==> src/rtl/branch_pc_unit.sv <==
// ---------------------------------------------------------------------------
// branch_pc_unit
//   Owns the program counter and sequences conditional branches
//   (brzr/brnz/brpl/brmi). A branch latches the condition code and offset
//   from the instruction, waits for the Ra value on the register-read bus,
//   evaluates the condition into CON and, when taken, adds the sign-extended
//   19-bit offset to the PC.
//
// Ports
//   clk        in   system clock, all state on rising edge
//   clr        in   synchronous active-high reset
//   ir_data    in   instruction; [22:19] condition code, [18:0] signed offset
//   br_start   in   pulse: begin branch sequence (accepted only while idle)
//   reg_data   in   Ra value from the register read bus
//   reg_valid  in   reg_data valid (sampled only while waiting for Ra)
//   pc_inc     in   fetch increment PC <= PC+1 (idle only)
//   pc_ld      in   direct PC load from pc_in (idle only, beats pc_inc)
//   pc_in      in   direct load value
//   pc_out     out  current PC
//   con_out    out  registered condition of the last evaluated branch
//   busy       out  high whenever a branch sequence is in progress
//   br_done    out  one-cycle pulse at the end of a branch sequence
//   br_taken   out  with br_done: PC was loaded with the branch target
//   br_err     out  with br_done: sequence aborted waiting for Ra
// ---------------------------------------------------------------------------
module branch_pc_unit #(
  parameter int unsigned          DATA_W   = 32,
  parameter logic [DATA_W-1:0]    PC_RESET = '0,
  parameter int unsigned          TIMEOUT  = 15
) (
  input  logic              clk,
  input  logic              clr,
  input  logic [31:0]       ir_data,
  input  logic              br_start,
  input  logic [DATA_W-1:0] reg_data,
  input  logic              reg_valid,
  input  logic              pc_inc,
  input  logic              pc_ld,
  input  logic [DATA_W-1:0] pc_in,
  output logic [DATA_W-1:0] pc_out,
  output logic              con_out,
  output logic              busy,
  output logic              br_done,
  output logic              br_taken,
  output logic              br_err
);

  localparam logic [2:0] S_IDLE     = 3'd0;
  localparam logic [2:0] S_WAIT_REG = 3'd1;
  localparam logic [2:0] S_EVAL     = 3'd2;
  localparam logic [2:0] S_UPDATE   = 3'd3;
  localparam logic [2:0] S_DONE     = 3'd4;

  localparam logic [7:0] TIMEOUT_CNT = 8'(TIMEOUT);

  logic [2:0]        state;
  logic [DATA_W-1:0] pc;
  logic [DATA_W-1:0] ra;
  logic [3:0]        cond;
  logic [18:0]       off;
  logic [7:0]        cnt;
  logic              con;
  logic              taken;
  logic              err;
  logic              con_next;
  logic [DATA_W-1:0] off_ext;

  // Opcode/register fields of the instruction are not used by this block.
  logic unused_ir;
  assign unused_ir = ^ir_data[31:23];

  assign off_ext = {{(DATA_W-19){off[18]}}, off};

  always_comb begin
    con_next = 1'b0;
    case (cond)
      4'b0000: con_next = (ra == '0);
      4'b0001: con_next = (ra != '0);
      4'b0010: con_next = ~ra[DATA_W-1];
      4'b0011: con_next = ra[DATA_W-1];
      default: con_next = 1'b0;
    endcase
  end

  always_ff @(posedge clk) begin
    if (clr) begin
      state <= S_IDLE;
      pc    <= PC_RESET;
      ra    <= '0;
      cond  <= '0;
      off   <= '0;
      cnt   <= '0;
      con   <= 1'b0;
      taken <= 1'b0;
      err   <= 1'b0;
    end else begin
      case (state)
        S_IDLE: begin
          // The PC update and a branch start can share a cycle; the target
          // is later formed from whatever PC this cycle leaves behind.
          if (pc_ld) begin
            pc <= pc_in;
          end else if (pc_inc) begin
            pc <= pc + DATA_W'(1);
          end
          if (br_start) begin
            cond  <= ir_data[22:19];
            off   <= ir_data[18:0];
            cnt   <= '0;
            state <= S_WAIT_REG;
          end
        end
        S_WAIT_REG: begin
          // Abort check happens after the counter has reached TIMEOUT, so
          // reg_valid is still honoured on the cycle the limit is reached.
          if (reg_valid) begin
            ra    <= reg_data;
            state <= S_EVAL;
          end else if (cnt == TIMEOUT_CNT) begin
            taken <= 1'b0;
            err   <= 1'b1;
            state <= S_DONE;
          end else begin
            cnt <= cnt + 8'd1;
          end
        end
        S_EVAL: begin
          con   <= con_next;
          state <= S_UPDATE;
        end
        S_UPDATE: begin
          if (con) begin
            pc <= pc + off_ext;
          end
          taken <= con;
          err   <= 1'b0;
          state <= S_DONE;
        end
        S_DONE: begin
          state <= S_IDLE;
        end
        default: begin
          state <= S_IDLE;
        end
      endcase
    end
  end

  assign pc_out   = pc;
  assign con_out  = con;
  assign busy     = (state != S_IDLE);
  assign br_done  = (state == S_DONE);
  assign br_taken = taken;
  assign br_err   = err;

endmodule

==> config.mk <==
export PLATFORM = asap7
export DESIGN_NAME = branch_pc_unit
export DESIGN_NICKNAME = d
export VERILOG_FILES = /design/src/rtl/branch_pc_unit.sv
export SDC_FILE = /design/constraint.sdc
export NUM_CORES = 1
export LEC_CHECK = 0
export BUFFER_PORTS_ARGS = -buffer_cell BUFx4_ASAP7_75t_R
export CORE_MARGIN = 0.75
export CORE_UTILIZATION = 58
export CORNER = BC
export CTS_CLUSTER_SIZE = 10
export DETAILED_ROUTE_END_ITERATION = 8
export GPL_ROUTABILITY_DRIVEN = 1
export PLACE_DENSITY = 0.82
export SLEW_MARGIN = 25
export SYNTH_ARGS = -nofsm -noshare
export SYNTH_HDL_FRONTEND = slang
export SYNTH_SLANG_ARGS = --single-unit
export TNS_END_PERCENT = 30
==> constraint.sdc <==
# times in ps, capacitances in fF
create_clock -name clk -period 389 [get_ports clk]
set_input_delay 19.45 -clock clk [delete_from_list [all_inputs] [get_ports clk]]
set_output_delay 19.45 -clock clk [all_outputs]
set_load 0.5 [all_outputs]
==> metrics.txt, run 1 <==
Iteration-0 DRC Markers=roughly 250; launch instance of the worst min-delay path=ir_data[16]; critical path startpoint category=flip-flop; cell taking the most area after synthesis=DFFHQNx1; post-route worst setup slack=61.5 ps; Crit path arrival time=381 ps; number of standard cells in the layout, taps in and fillers out=roughly 1200; measured slew at the worst slew-check pin=227 ps; Post-Synthesis Mean Instance Area=0.122 um2; die footprint=241 um2; number of cells on the worst hold path=3; clock buffer count from CTS=9; share of the yosys chip area belonging to registers=~26%; post-synth top area share=25.8%; R2R cell count=8; drc violations=0; required time of the critical path=443 ps; IR Drop Worst-Case VDD=0.00326 V; power dissipated by switching net loads=approximately 480 uW; sort of element at the end of the critical path=flip-flop; outcome=completed; most repeated cell in the gate-level netlist after synthesis=DFFHQNx1; drt via density=8.00; Post CTS Setup Buffer Count=0; global-route wire length before repair=~4.3 mm; min-delay worst type=in2reg; number of failing hold endpoints at the final stage=0; Worst Hold End=off[16]$_SDFFE_PP0P_; Core Footprint=193 um2; largest net degree at the start of global routing=65; leakage power=89.1 nW; FILL cells=around 970; switching portion of total power=between 30% and 40%; Worst Setup Path Type=reg2reg; nets=between 1000 and 1500; cell types with the highest counts after synthesis=DFFHQNx1, OA211x2, NAND2x1, AO21x1, BUFx2; source-to-sink clock delay at the later pin of the worst-skew pair=between 50 and 60 ps; area growth from synthesis to layout=19.4%; vertical extent of the die=between 15 and 20 um; number of levels in the clock H-tree=3; count of inserted antenna diode cells=0; Buffers on Ports=129; yosys synthesis warning count=1; Final Critical Period=around 330 ps; final number of max-transition violations=0; post-synthesis cell type count=42; synthesized cell area=between 100 and 150 um2; Seq pwr share=between 30% and 40%; Final setup viols=0; Clk network pwr share=21.2%; flip-flop cell with the highest count after synthesis=DFFHQNx1; Starting Density=between 50 and 60%; antenna-violating nets left=0; GR Util All Layers=about 14%; max_slew headroom=29.0%; Syn Nets=between 1000 and 1500; clock tree skew after final layout=roughly 5.4 ps; total power divided by cell area=~9600 mW/mm2; total gr overflow=0; max-capacitance violation count=0; gate count after technology mapping=approximately 940; worst-path maximum fanout=9; area of all placed cells without fillers=about 140 um2; internal power=~830 uW; launching element of the worst setup path=pc_out[4]$_SDFFE_PP0P_; Final TNS setup=0 ps; reg2reg setup slack=61 ps; part of the cycle the worst path needs=84.2%; TritonCTS clock tree=done; highest attainable clock frequency=3.05 GHz; worst flop-to-flop path startpoint=pc_out[4]$_SDFFE_PP0P_; Placement Rows=slightly above 50; Placement Setup Slack=approximately 63 ps; wire per inst=2.27 um; clock root cell=BUFx4; vias in the first global route=between 9000 and 10000; number of iterations in the first detailed-routing pass=6; Routed WL=between 2 and 3 mm; Boundary Pins=around 140; width of the die=between 15 and 20 um; Clock Tree Buf Depth=2; detailed placer's ending HPWL=roughly 1.9 mm; instance count after placement with tap cells included=about 1100; total number of vias=roughly 9800; placed inst area=~130 um2; leading cell types by total area after synthesis=DFFHQNx1, OA211x2, NAND2x1; combinational cell fraction of total power=about two fifths; share of synthesized flip-flops with an asynchronous set or reset=0%; RSZ-0062 raised after global routing=no; RR Endpoint=pc_out[31]$_SDFFE_PP0P_; number of clock sinks=just over 100; Clock Pin Slew Worst Setup and Hold Paths=about 29 ps; count of cells resized by post-cts repair=0; number of synthesized register bits=101; gp weighted congestion=0.587; share of layout cells above drive strength 1=49.5%
==> cell type report <==
| type | count | area [um2] | share of cell area (%) |
|---|---|---|---|
| clock buffer | 9 | 0.919 | 0.674 |
| multi-input combinational | 693 | 75.9 | 55.7 |
| tap | 102 | 2.97 | 2.18 |
| timing repair buffer | 243 | 21.7 | 15.9 |
| inverter | 66 | 2.89 | 2.12 |
| clock inverter | 7 | 2.41 | 1.77 |
| sequential | 101 | 29.5 | 21.6 |
==> timing repair <==
item | 4_1_cts | 5_1_grt
endpoints found under the setup margin | 0 | 0
hold buffers | 96 | 6
endpoints found under the hold margin | 60 | 6
==> worst max-delay path by stage <==
stage                                   end  slack [ps]  cells after the start
floorplan           pc_out[31]$_SDFFE_PP0P_          98                     10
global placement    pc_out[31]$_SDFFE_PP0P_          67                      8
detailed placement  pc_out[31]$_SDFFE_PP0P_          63                      8
CTS                 pc_out[30]$_SDFFE_PP0P_          66                      8
global route        pc_out[31]$_SDFFE_PP0P_          56                      8
finish              pc_out[31]$_SDFFE_PP0P_          61                      8
==> per-stage QoR <==
| step | total power [mW] | hold slack, ps | util, % |
|---|---|---|---|
| after CTS | 1.30 | 0.0119 | 70.5 |
| after global placement | 1.01 | 45.7 | 65.1 |
| final | 1.31 | 2.49 | 70.7 |
| after detailed placement | 1.02 | 45.7 | 65.1 |
| after floorplan | 0.929 | 29.0 | - |
| after global routing | 1.34 | 0.121 | 70.7 |
==> layout by cell type, fill, tap and decap left out, types with 21 or more instances in the layout <==
cell and instances:
AND2x2 42, AND3x1 32, AND4x1 24, AO21x1 75, AOI21x1 21, BUFx2 102, BUFx4 138, DFFHQNx1 101
INVx1 66, NAND2x1 86, NOR2x1 23, OA211x2 91, OA21x2 38, OR2x2 29, OR3x1 38, XNOR2x2 43
XOR2x2 26
==> metal layers <==
layer	share of wire, %	track usage (%)	routed length (um)	vias to the layer above
M3	50	29.1	1400	720
M2	35	31.3	965	5231
M5	3.1	3.41	86	0
M4	12	2.90	322	121
M1	-	-	-	3693
M7	0	0	0	-
M6	0	0	0	0
==> critical path, cell delays in order (launching register included) <==
cell and delay, ps:
DFFHQNx1 60, OR5x2 53, OR4x2 45, OR3x1 47, OR3x1 35, OR2x2 21, XNOR2x1 14, AO221x1 20
AO221x2 25
==> state kept, by name, indices dropped and copies added (netlist names) <==
| signal | cells |
|---|---|
| br_err | 1 |
| br_taken | 1 |
| cnt | 8 |
| con_out | 1 |
| cond | 4 |
| off | 19 |
| pc_out | 32 |
| ra | 32 |
| state | 3 |
==> kinds of logic after synthesis <==
group	synth area share, %
simple gates	25.2
flops	25.8
fa+ha+maj	1.21
compound gates	30.0
xor+xnor	10.2
buf+inv	7.69
==> power by group through the flow <==
stage          combinational, mW  sequential, mW  clock (mW)
2_1_floorplan              0.446           0.483           0
3_3_place_gp               0.489           0.525           0
3_5_place_dp               0.492           0.525           0
4_1_cts                    0.514           0.511       0.277
5_1_grt                    0.539           0.516       0.288
6_report                   0.520           0.512       0.277
Note: power is estimated with default switching activity, not from simulation.
==> run 2: changes to the inputs <==
clock period = 305 ps   (was 389 ps; I/O delays follow)
==> metrics.txt, run 2 (synthesis gave the netlist of run 1 again) <==
max_slew headroom=64.3% (+35 points); clock buffer count from CTS=9 (unchanged); gp weighted congestion=0.627 (+6.7%); sequence of cells on the critical path=NOR2x1 > FAx1 > MAJx2 > MAJx2 > AOI21x1 > AO21x1 > AO31x2 > AO21x1 > OR4x1 > NAND3x1; IR Drop Worst-Case VDD=0.00490 V (+50%); most common cell after layout, fill and taps aside=BUFx4; Buffers on Ports=129 (unchanged); required time of the critical path=349 ps (-94 ps); wire per inst=2.21 um (-2.5%); width of the die=15.5 um (unchanged); Iteration-0 DRC Markers=174 (-30%); RR Endpoint=pc_out[28]$_SDFFE_PP0P_; measured slew at the worst slew-check pin=114 ps (-113 ps); Routed WL=2.80 mm (+0.90%); R2R cell count=10 (+2); die footprint=241 um2 (unchanged); critical path startpoint category=flip-flop; number of cells on the worst hold path=3 (unchanged); Final Critical Period=280 ps (-48.0 ps); drt via density=7.89 (-1.3%); Clock Tree Buf Depth=2 (unchanged); max-capacitance violation count=0 (unchanged); drc violations=0 (unchanged); Final TNS setup=0 ps (unchanged); largest net degree at the start of global routing=80 (+23%); sort of element at the end of the critical path=flip-flop; Starting Density=59.2% (unchanged); min-delay worst type=in2reg; worst-path maximum fanout=5 (-4); area growth from synthesis to layout=22.6%; Boundary Pins=139 (unchanged); maximum cell stage delay along the critical path=51 ps (-9 ps); Placement Rows=51 (unchanged); launch instance of the worst min-delay path=pc_in[31]; antenna-violating nets left=0 (unchanged); number of levels in the clock H-tree=3 (unchanged); Worst Hold End=pc_out[31]$_SDFFE_PP0P_; FILL cells=948 (-1.9%); vias in the first global route=9077 (+0.69%); number of iterations in the first detailed-routing pass=4 (-2); Routed M2 length=972 um (+0.73%); number of failing hold endpoints at the final stage=0 (unchanged); final number of max-transition violations=0 (unchanged); Worst Setup Path Type=reg2reg; total number of vias=9966 (+2.1%); vertical extent of the die=15.5 um (unchanged); RSZ-0062 raised after global routing=no; nets=1259 (+3.5%); GR Util All Layers=13.9% (+0.13 points); clock tree skew after final layout=5.27 ps (-0.128 ps); detailed placer's ending HPWL=1.96 mm (+3.6%); worst flop-to-flop path startpoint=off[0]$_SDFFE_PP0P_; Clock Pin Slew Worst Setup and Hold Paths=30 ps (about the same); share of layout cells above drive strength 1=51.3% (+1.8 points); part of the cycle the worst path needs=91.6% (+7.4 points); Core Footprint=193 um2 (unchanged); buffers and inverters on the worst path=0 (unchanged); sum of M3 wire segment lengths after detailed routing=1.42 mm (+1.3%); total power divided by cell area=12100 mW/mm2 (+26%); wire length on M4=326 um (+1.2%); cell type group with the largest total delay on the critical path=compound AO/OA/AOI/OAI gates; Finished Core Util=72.6% (+1.9 points); leakage power=93.3 nW (+4.7%); global-route wire length before repair=4.38 mm (+1.2%); top library cells by usage in the layout, fill and taps aside=BUFx4, BUFx2, DFFHQNx1; count of inserted antenna diode cells=0 (unchanged); reg2reg setup slack=25 ps (-36 ps); number of clock sinks=101 (unchanged); slowest cell on the critical path=DFFHQNx1; source-to-sink clock delay at the later pin of the worst-skew pair=54 ps (about the same); TritonCTS clock tree=done; Crit path arrival time=323 ps (-58 ps); highest attainable clock frequency=3.58 GHz (+17%); outcome=completed; total gr overflow=0 (unchanged); Final setup viols=0 (unchanged); clock root cell=BUFx4
[run 2: final cells by class]
type | count | area, um2 | share of cell area [%]
Clock inverter | 7 | 2.35 | 1.68
Clock buffer | 9 | 0.919 | 0.657
Tap cell | 102 | 2.97 | 2.13
Sequential cell | 101 | 29.5 | 21.1
Timing Repair Buffer | 285 | 25.4 | 18.1
Multi-Input combinational cell | 693 | 75.9 | 54.3
Inverter | 66 | 2.89 | 2.06
[run 2: worst max-delay path by stage]
stage | from | to | slack, ps | cells after the start
3_3_place_gp | off[0]$_SDFFE_PP0P_ | pc_out[20]$_SDFFE_PP0P_ | 28 | 10
4_1_cts | off[0]$_SDFFE_PP0P_ | pc_out[28]$_SDFFE_PP0P_ | 26 | 10
3_5_place_dp | off[0]$_SDFFE_PP0P_ | pc_out[20]$_SDFFE_PP0P_ | 27 | 10
6_report | off[0]$_SDFFE_PP0P_ | pc_out[28]$_SDFFE_PP0P_ | 25 | 10
2_1_floorplan | pc_out[4]$_SDFFE_PP0P_ | pc_out[31]$_SDFFE_PP0P_ | 14 | 10
5_1_grt | off[0]$_SDFFE_PP0P_ | pc_out[28]$_SDFFE_PP0P_ | 18 | 10
[run 2: layer usage]
layer	track usage [%]	vias up	share of wire (%)
M1	-	3777	-
M2	32.4	5360	35
M3	29.0	726	51
M4	2.88	103	12
M5	3.14	0	2.9
M6	0	0	0
M7	0	-	0
[run 2: metrics by stage]
stage / total power, mW / cells / hold WS (ps) / instance area [um2] / setup WS, ps
floorplan: 1.18 / 937 / 24.8 / 114 / 13.6
global placement: 1.32 / 1135 / 43.0 / 128 / 27.6
detailed placement: 1.32 / 1135 / 43.1 / 128 / 26.5
CTS: 1.69 / 1259 / 0.170 / 140 / 26.3
global route: 1.74 / 1263 / 0.548 / 140 / 18.4
finish: 1.69 / 1263 / 2.10 / 140 / 25.5
[run 2: timing repair]
action                                 4_1_cts  5_1_grt
hold buffers                               108        4
gates resized for setup                      0        0
setup buffers                                0        0
endpoints found under the hold margin       64        4
[run 2: worst min-delay path, delay by kind of cell]
family | cells | cell delay, ps
buf+inv | 1 | 15
compound gates | 2 | 39
[run 2: report_power, final]
part           internal (mW)  leakage (nW)  switching (mW)
logic                  0.408          75.1           0.312
registers              0.564          16.4          0.0594
clock network          0.110          1.75           0.241
total                   1.08          93.3           0.613
==> run 3: changes to the inputs <==
ABC_AREA = 1   (was default)
CORE_UTILIZATION = 59   (was 58)
PLACE_DENSITY = 0.83   (was 0.82)
TNS_END_PERCENT = default   (was 30)
==> metrics.txt, run 3 <==
most common cell after layout, fill and taps aside=BUFx4; largest net degree at the start of global routing=64 (-20%); global-route wire length before repair=4.67 mm (+6.5%); count of inserted antenna diode cells=0 (unchanged); max-capacitance violation count=0 (unchanged); cell type group with the largest total delay on the critical path=compound AO/OA/AOI/OAI gates; overall power after layout=1.84 mW (+8.9%); number of synthesized register bits=101 (unchanged); final number of max-transition violations=0 (unchanged); sort of element at the end of the critical path=flip-flop; number of clock sinks=101 (unchanged); Buffers on Ports=129 (unchanged); area growth from synthesis to layout=20.1%; R2R cell count=8 (-2); Post-Synthesis Mean Instance Area=0.118 um2 (-3.1%); clock root cell=BUFx4; max_slew headroom=45.0% (-19 points); yosys synthesis warning count=1 (unchanged); RR Endpoint=pc_out[15]$_SDFFE_PP0P_; part of the cycle the worst path needs=94.0% (+2.3 points); clock tree skew after final layout=4.99 ps (-0.284 ps); GR Util All Layers=13.7% (-0.27 points); source-to-sink clock delay at the later pin of the worst-skew pair=54 ps (about the same); drc violations=0 (unchanged); flip-flop cell with the highest count after synthesis=DFFHQNx1; total power divided by cell area=12200 mW/mm2 (+0.41%); reg2reg setup slack=18 ps (-7 ps); RSZ-0062 raised after global routing=no; vias in the first global route=9870 (+8.7%); sequence of cells on the critical path=INVx1 > NOR2x1 > AND2x2 > AO21x1 > INVx1 > BUFx6f > AO21x1 > AOI21x1; placed inst area=139 um2 (+8.4%); measured slew at the worst slew-check pin=176 ps (+61.5 ps); Clock Pin Slew Worst Setup and Hold Paths=29 ps (about the same); cell types with the highest counts after synthesis=INVx1, AOI21x1, NAND2x1, OA21x2, DFFHQNx1; post-synthesis cell type count=39 (-7.1%); share of layout cells above drive strength 1=42.9% (-8.4 points); sum of M3 wire segment lengths after detailed routing=1.49 mm (+5.0%); synthesized cell area=126 um2 (+11%); top metal layer carrying routed signals=M5; worst flop-to-flop path startpoint=state[2]$_SDFFE_PP0P_; share of synthesized flip-flops with an asynchronous set or reset=0% (unchanged); detailed placer's ending HPWL=2.13 mm (+8.3%); Worst Setup Path Type=reg2reg; buffers and inverters on the worst path=3 (+3); IR Drop Worst-Case VDD=0.00439 V (-10%); Iteration-0 DRC Markers=131 (-25%); Boundary Pins=139 (unchanged); Placement Rows=53 (+3.9%); gate count after technology mapping=1070 (+14%); Final setup viols=0 (unchanged); number of iterations in the first detailed-routing pass=4 (unchanged); leading cell types by total area after synthesis=DFFHQNx1, AOI21x1, OA21x2; wire length on M4=312 um (-4.3%); die footprint=260 um2 (+7.9%); Final TNS setup=0 ps (unchanged); number of cells on the worst hold path=3 (unchanged); min-delay worst type=in2reg; drt via density=7.29 (-7.6%); highest attainable clock frequency=3.49 GHz (-2.5%); critical path startpoint category=flip-flop; TritonCTS clock tree=done; nets=1401 (+11%); leakage power=94.3 nW (+1.1%); Crit path arrival time=329 ps (+6 ps); area of all placed cells without fillers=152 um2 (+8.4%); Core Footprint=209 um2 (+8.3%); Post CTS Setup Buffer Count=0 (unchanged); vertical extent of the die=16.1 um (+3.9%); Starting Density=60.5% (+1.3 points); outcome=completed; required time of the critical path=348 ps (about the same); worst-path maximum fanout=49 (+44); share of the yosys chip area belonging to registers=23.3% (-2.5 points); Syn Nets=1173 (+13%); Final Critical Period=287 ps (+7.15 ps); launch instance of the worst min-delay path=clr; post-synth top area share=23.3% (-2.5 points); total number of vias=10269 (+3.0%); Routed WL=2.87 mm (+2.8%); maximum cell stage delay along the critical path=50 ps (about the same); wire per inst=2.04 um (-7.9%); number of failing hold endpoints at the final stage=0 (unchanged); antenna-violating nets left=0 (unchanged); Clock Tree Buf Depth=2 (unchanged); gp weighted congestion=0.594 (-5.2%); clock buffer count from CTS=9 (unchanged); Worst Hold End=con_out$_SDFFE_PP0P_; slowest cell on the critical path=DFFHQNx1; most repeated cell in the gate-level netlist after synthesis=INVx1; post-route worst setup slack=18.3 ps (-7.15 ps); Placement Setup Slack=49.4 ps (+22.9 ps); Routed M2 length=1.01 mm (+4.0%); width of the die=16.1 um (+3.9%); number of levels in the clock H-tree=3 (unchanged); total gr overflow=0 (unchanged); top library cells by usage in the layout, fill and taps aside=BUFx4, BUFx2, INVx1; cell taking the most area after synthesis=DFFHQNx1
## run 3: changes by cell type after synthesis, sizes merged, moves of 27 or more
| cell | delta |
|---|---|
| AO21 | -27 |
| AOI21 | +97 |
| INV | +61 |
| NAND2 | +29 |
| NOR2 | +79 |
| OA21 | +66 |
| OA211 | -52 |
| OAI21 | +70 |
| OR3 | -38 |
| XNOR2 | -30 |
## run 3: routing by layer
layer / track usage (%) / up-vias
M2: 30.9 / 5562
M4: 3.24 / 96
M6: 0 / 0
M1: - / 4034
M5: 2.25 / 0
M7: 0 / -
M3: 29.4 / 577
## run 3: worst register-to-register path, stage delays in order, from the launching register on
cell,delay (ps)
DFFHQNx1,50
INVx1,18
NOR2x1,21
AND2x2,28
AO21x1,21
INVx1,13
BUFx6f,21
AO21x1,95
AOI21x1,10
## run 3: worst max-delay path by stage
stage / start / endpoint / slack, ps / cells past startpoint
floorplan: pc_out[1]$_SDFFE_PP0P_ / pc_out[22]$_SDFFE_PP0P_ / 70 / 12
global placement: off[18]$_SDFFE_PP0P_ / pc_out[22]$_SDFFE_PP0P_ / 51 / 12
detailed placement: off[18]$_SDFFE_PP0P_ / pc_out[22]$_SDFFE_PP0P_ / 49 / 12
CTS: off[18]$_SDFFE_PP0P_ / pc_out[30]$_SDFFE_PP0P_ / 50 / 12
global route: off[18]$_SDFFE_PP0P_ / pc_out[22]$_SDFFE_PP0P_ / 34 / 12
finish: state[2]$_SDFFE_PP0P_ / pc_out[15]$_SDFFE_PP0P_ / 18 / 8
## run 3: what timing repair did
action / 4_1_cts / 5_1_grt
resized for setup: 0 / 0
hold buffers: 130 / 1
hold endpoints to repair: 81 / 1
## run 3: cells by family (layout without fill, tap and decap cells)
logic type / Yosys count / in the layout / share of synthesized area (%)
AOI/OAI and AO/OA: 415 / 415 / 36.5
and+or+nand+nor: 310 / 310 / 24.4
buffers and inverters: 185 / 418 / 8.32
DFF: 101 / 101 / 23.3
xor gates and xnor gates: 54 / 54 / 6.86
adders and majority gates: 5 / 5 / 0.577
## run 3: power by group
part | internal (mW) | switching, mW
Combinational | 0.413 | 0.436
Sequential | 0.576 | 0.0778
Clock | 0.106 | 0.236
Total | 1.10 | 0.750
## run 3: metrics by stage
step	util [%]	cells	hold slack (ps)
after floorplan	-	1070	17.8
after global placement	66.7	1262	36.8
after detailed placement	66.7	1262	37.2
after CTS	72.6	1408	0.465
after global routing	72.7	1409	0.911
final	72.7	1409	2.50
## run 3: final cells by class
type                       count  area (um2)
inverter                     127        5.67
clock buffer                   9       0.919
clock inverter                 7        1.98
fill                        1023        57.0
timing repair buffer         275        24.2
tap                          106        3.09
sequential                   101        29.5
multi-input combinational    784        86.3
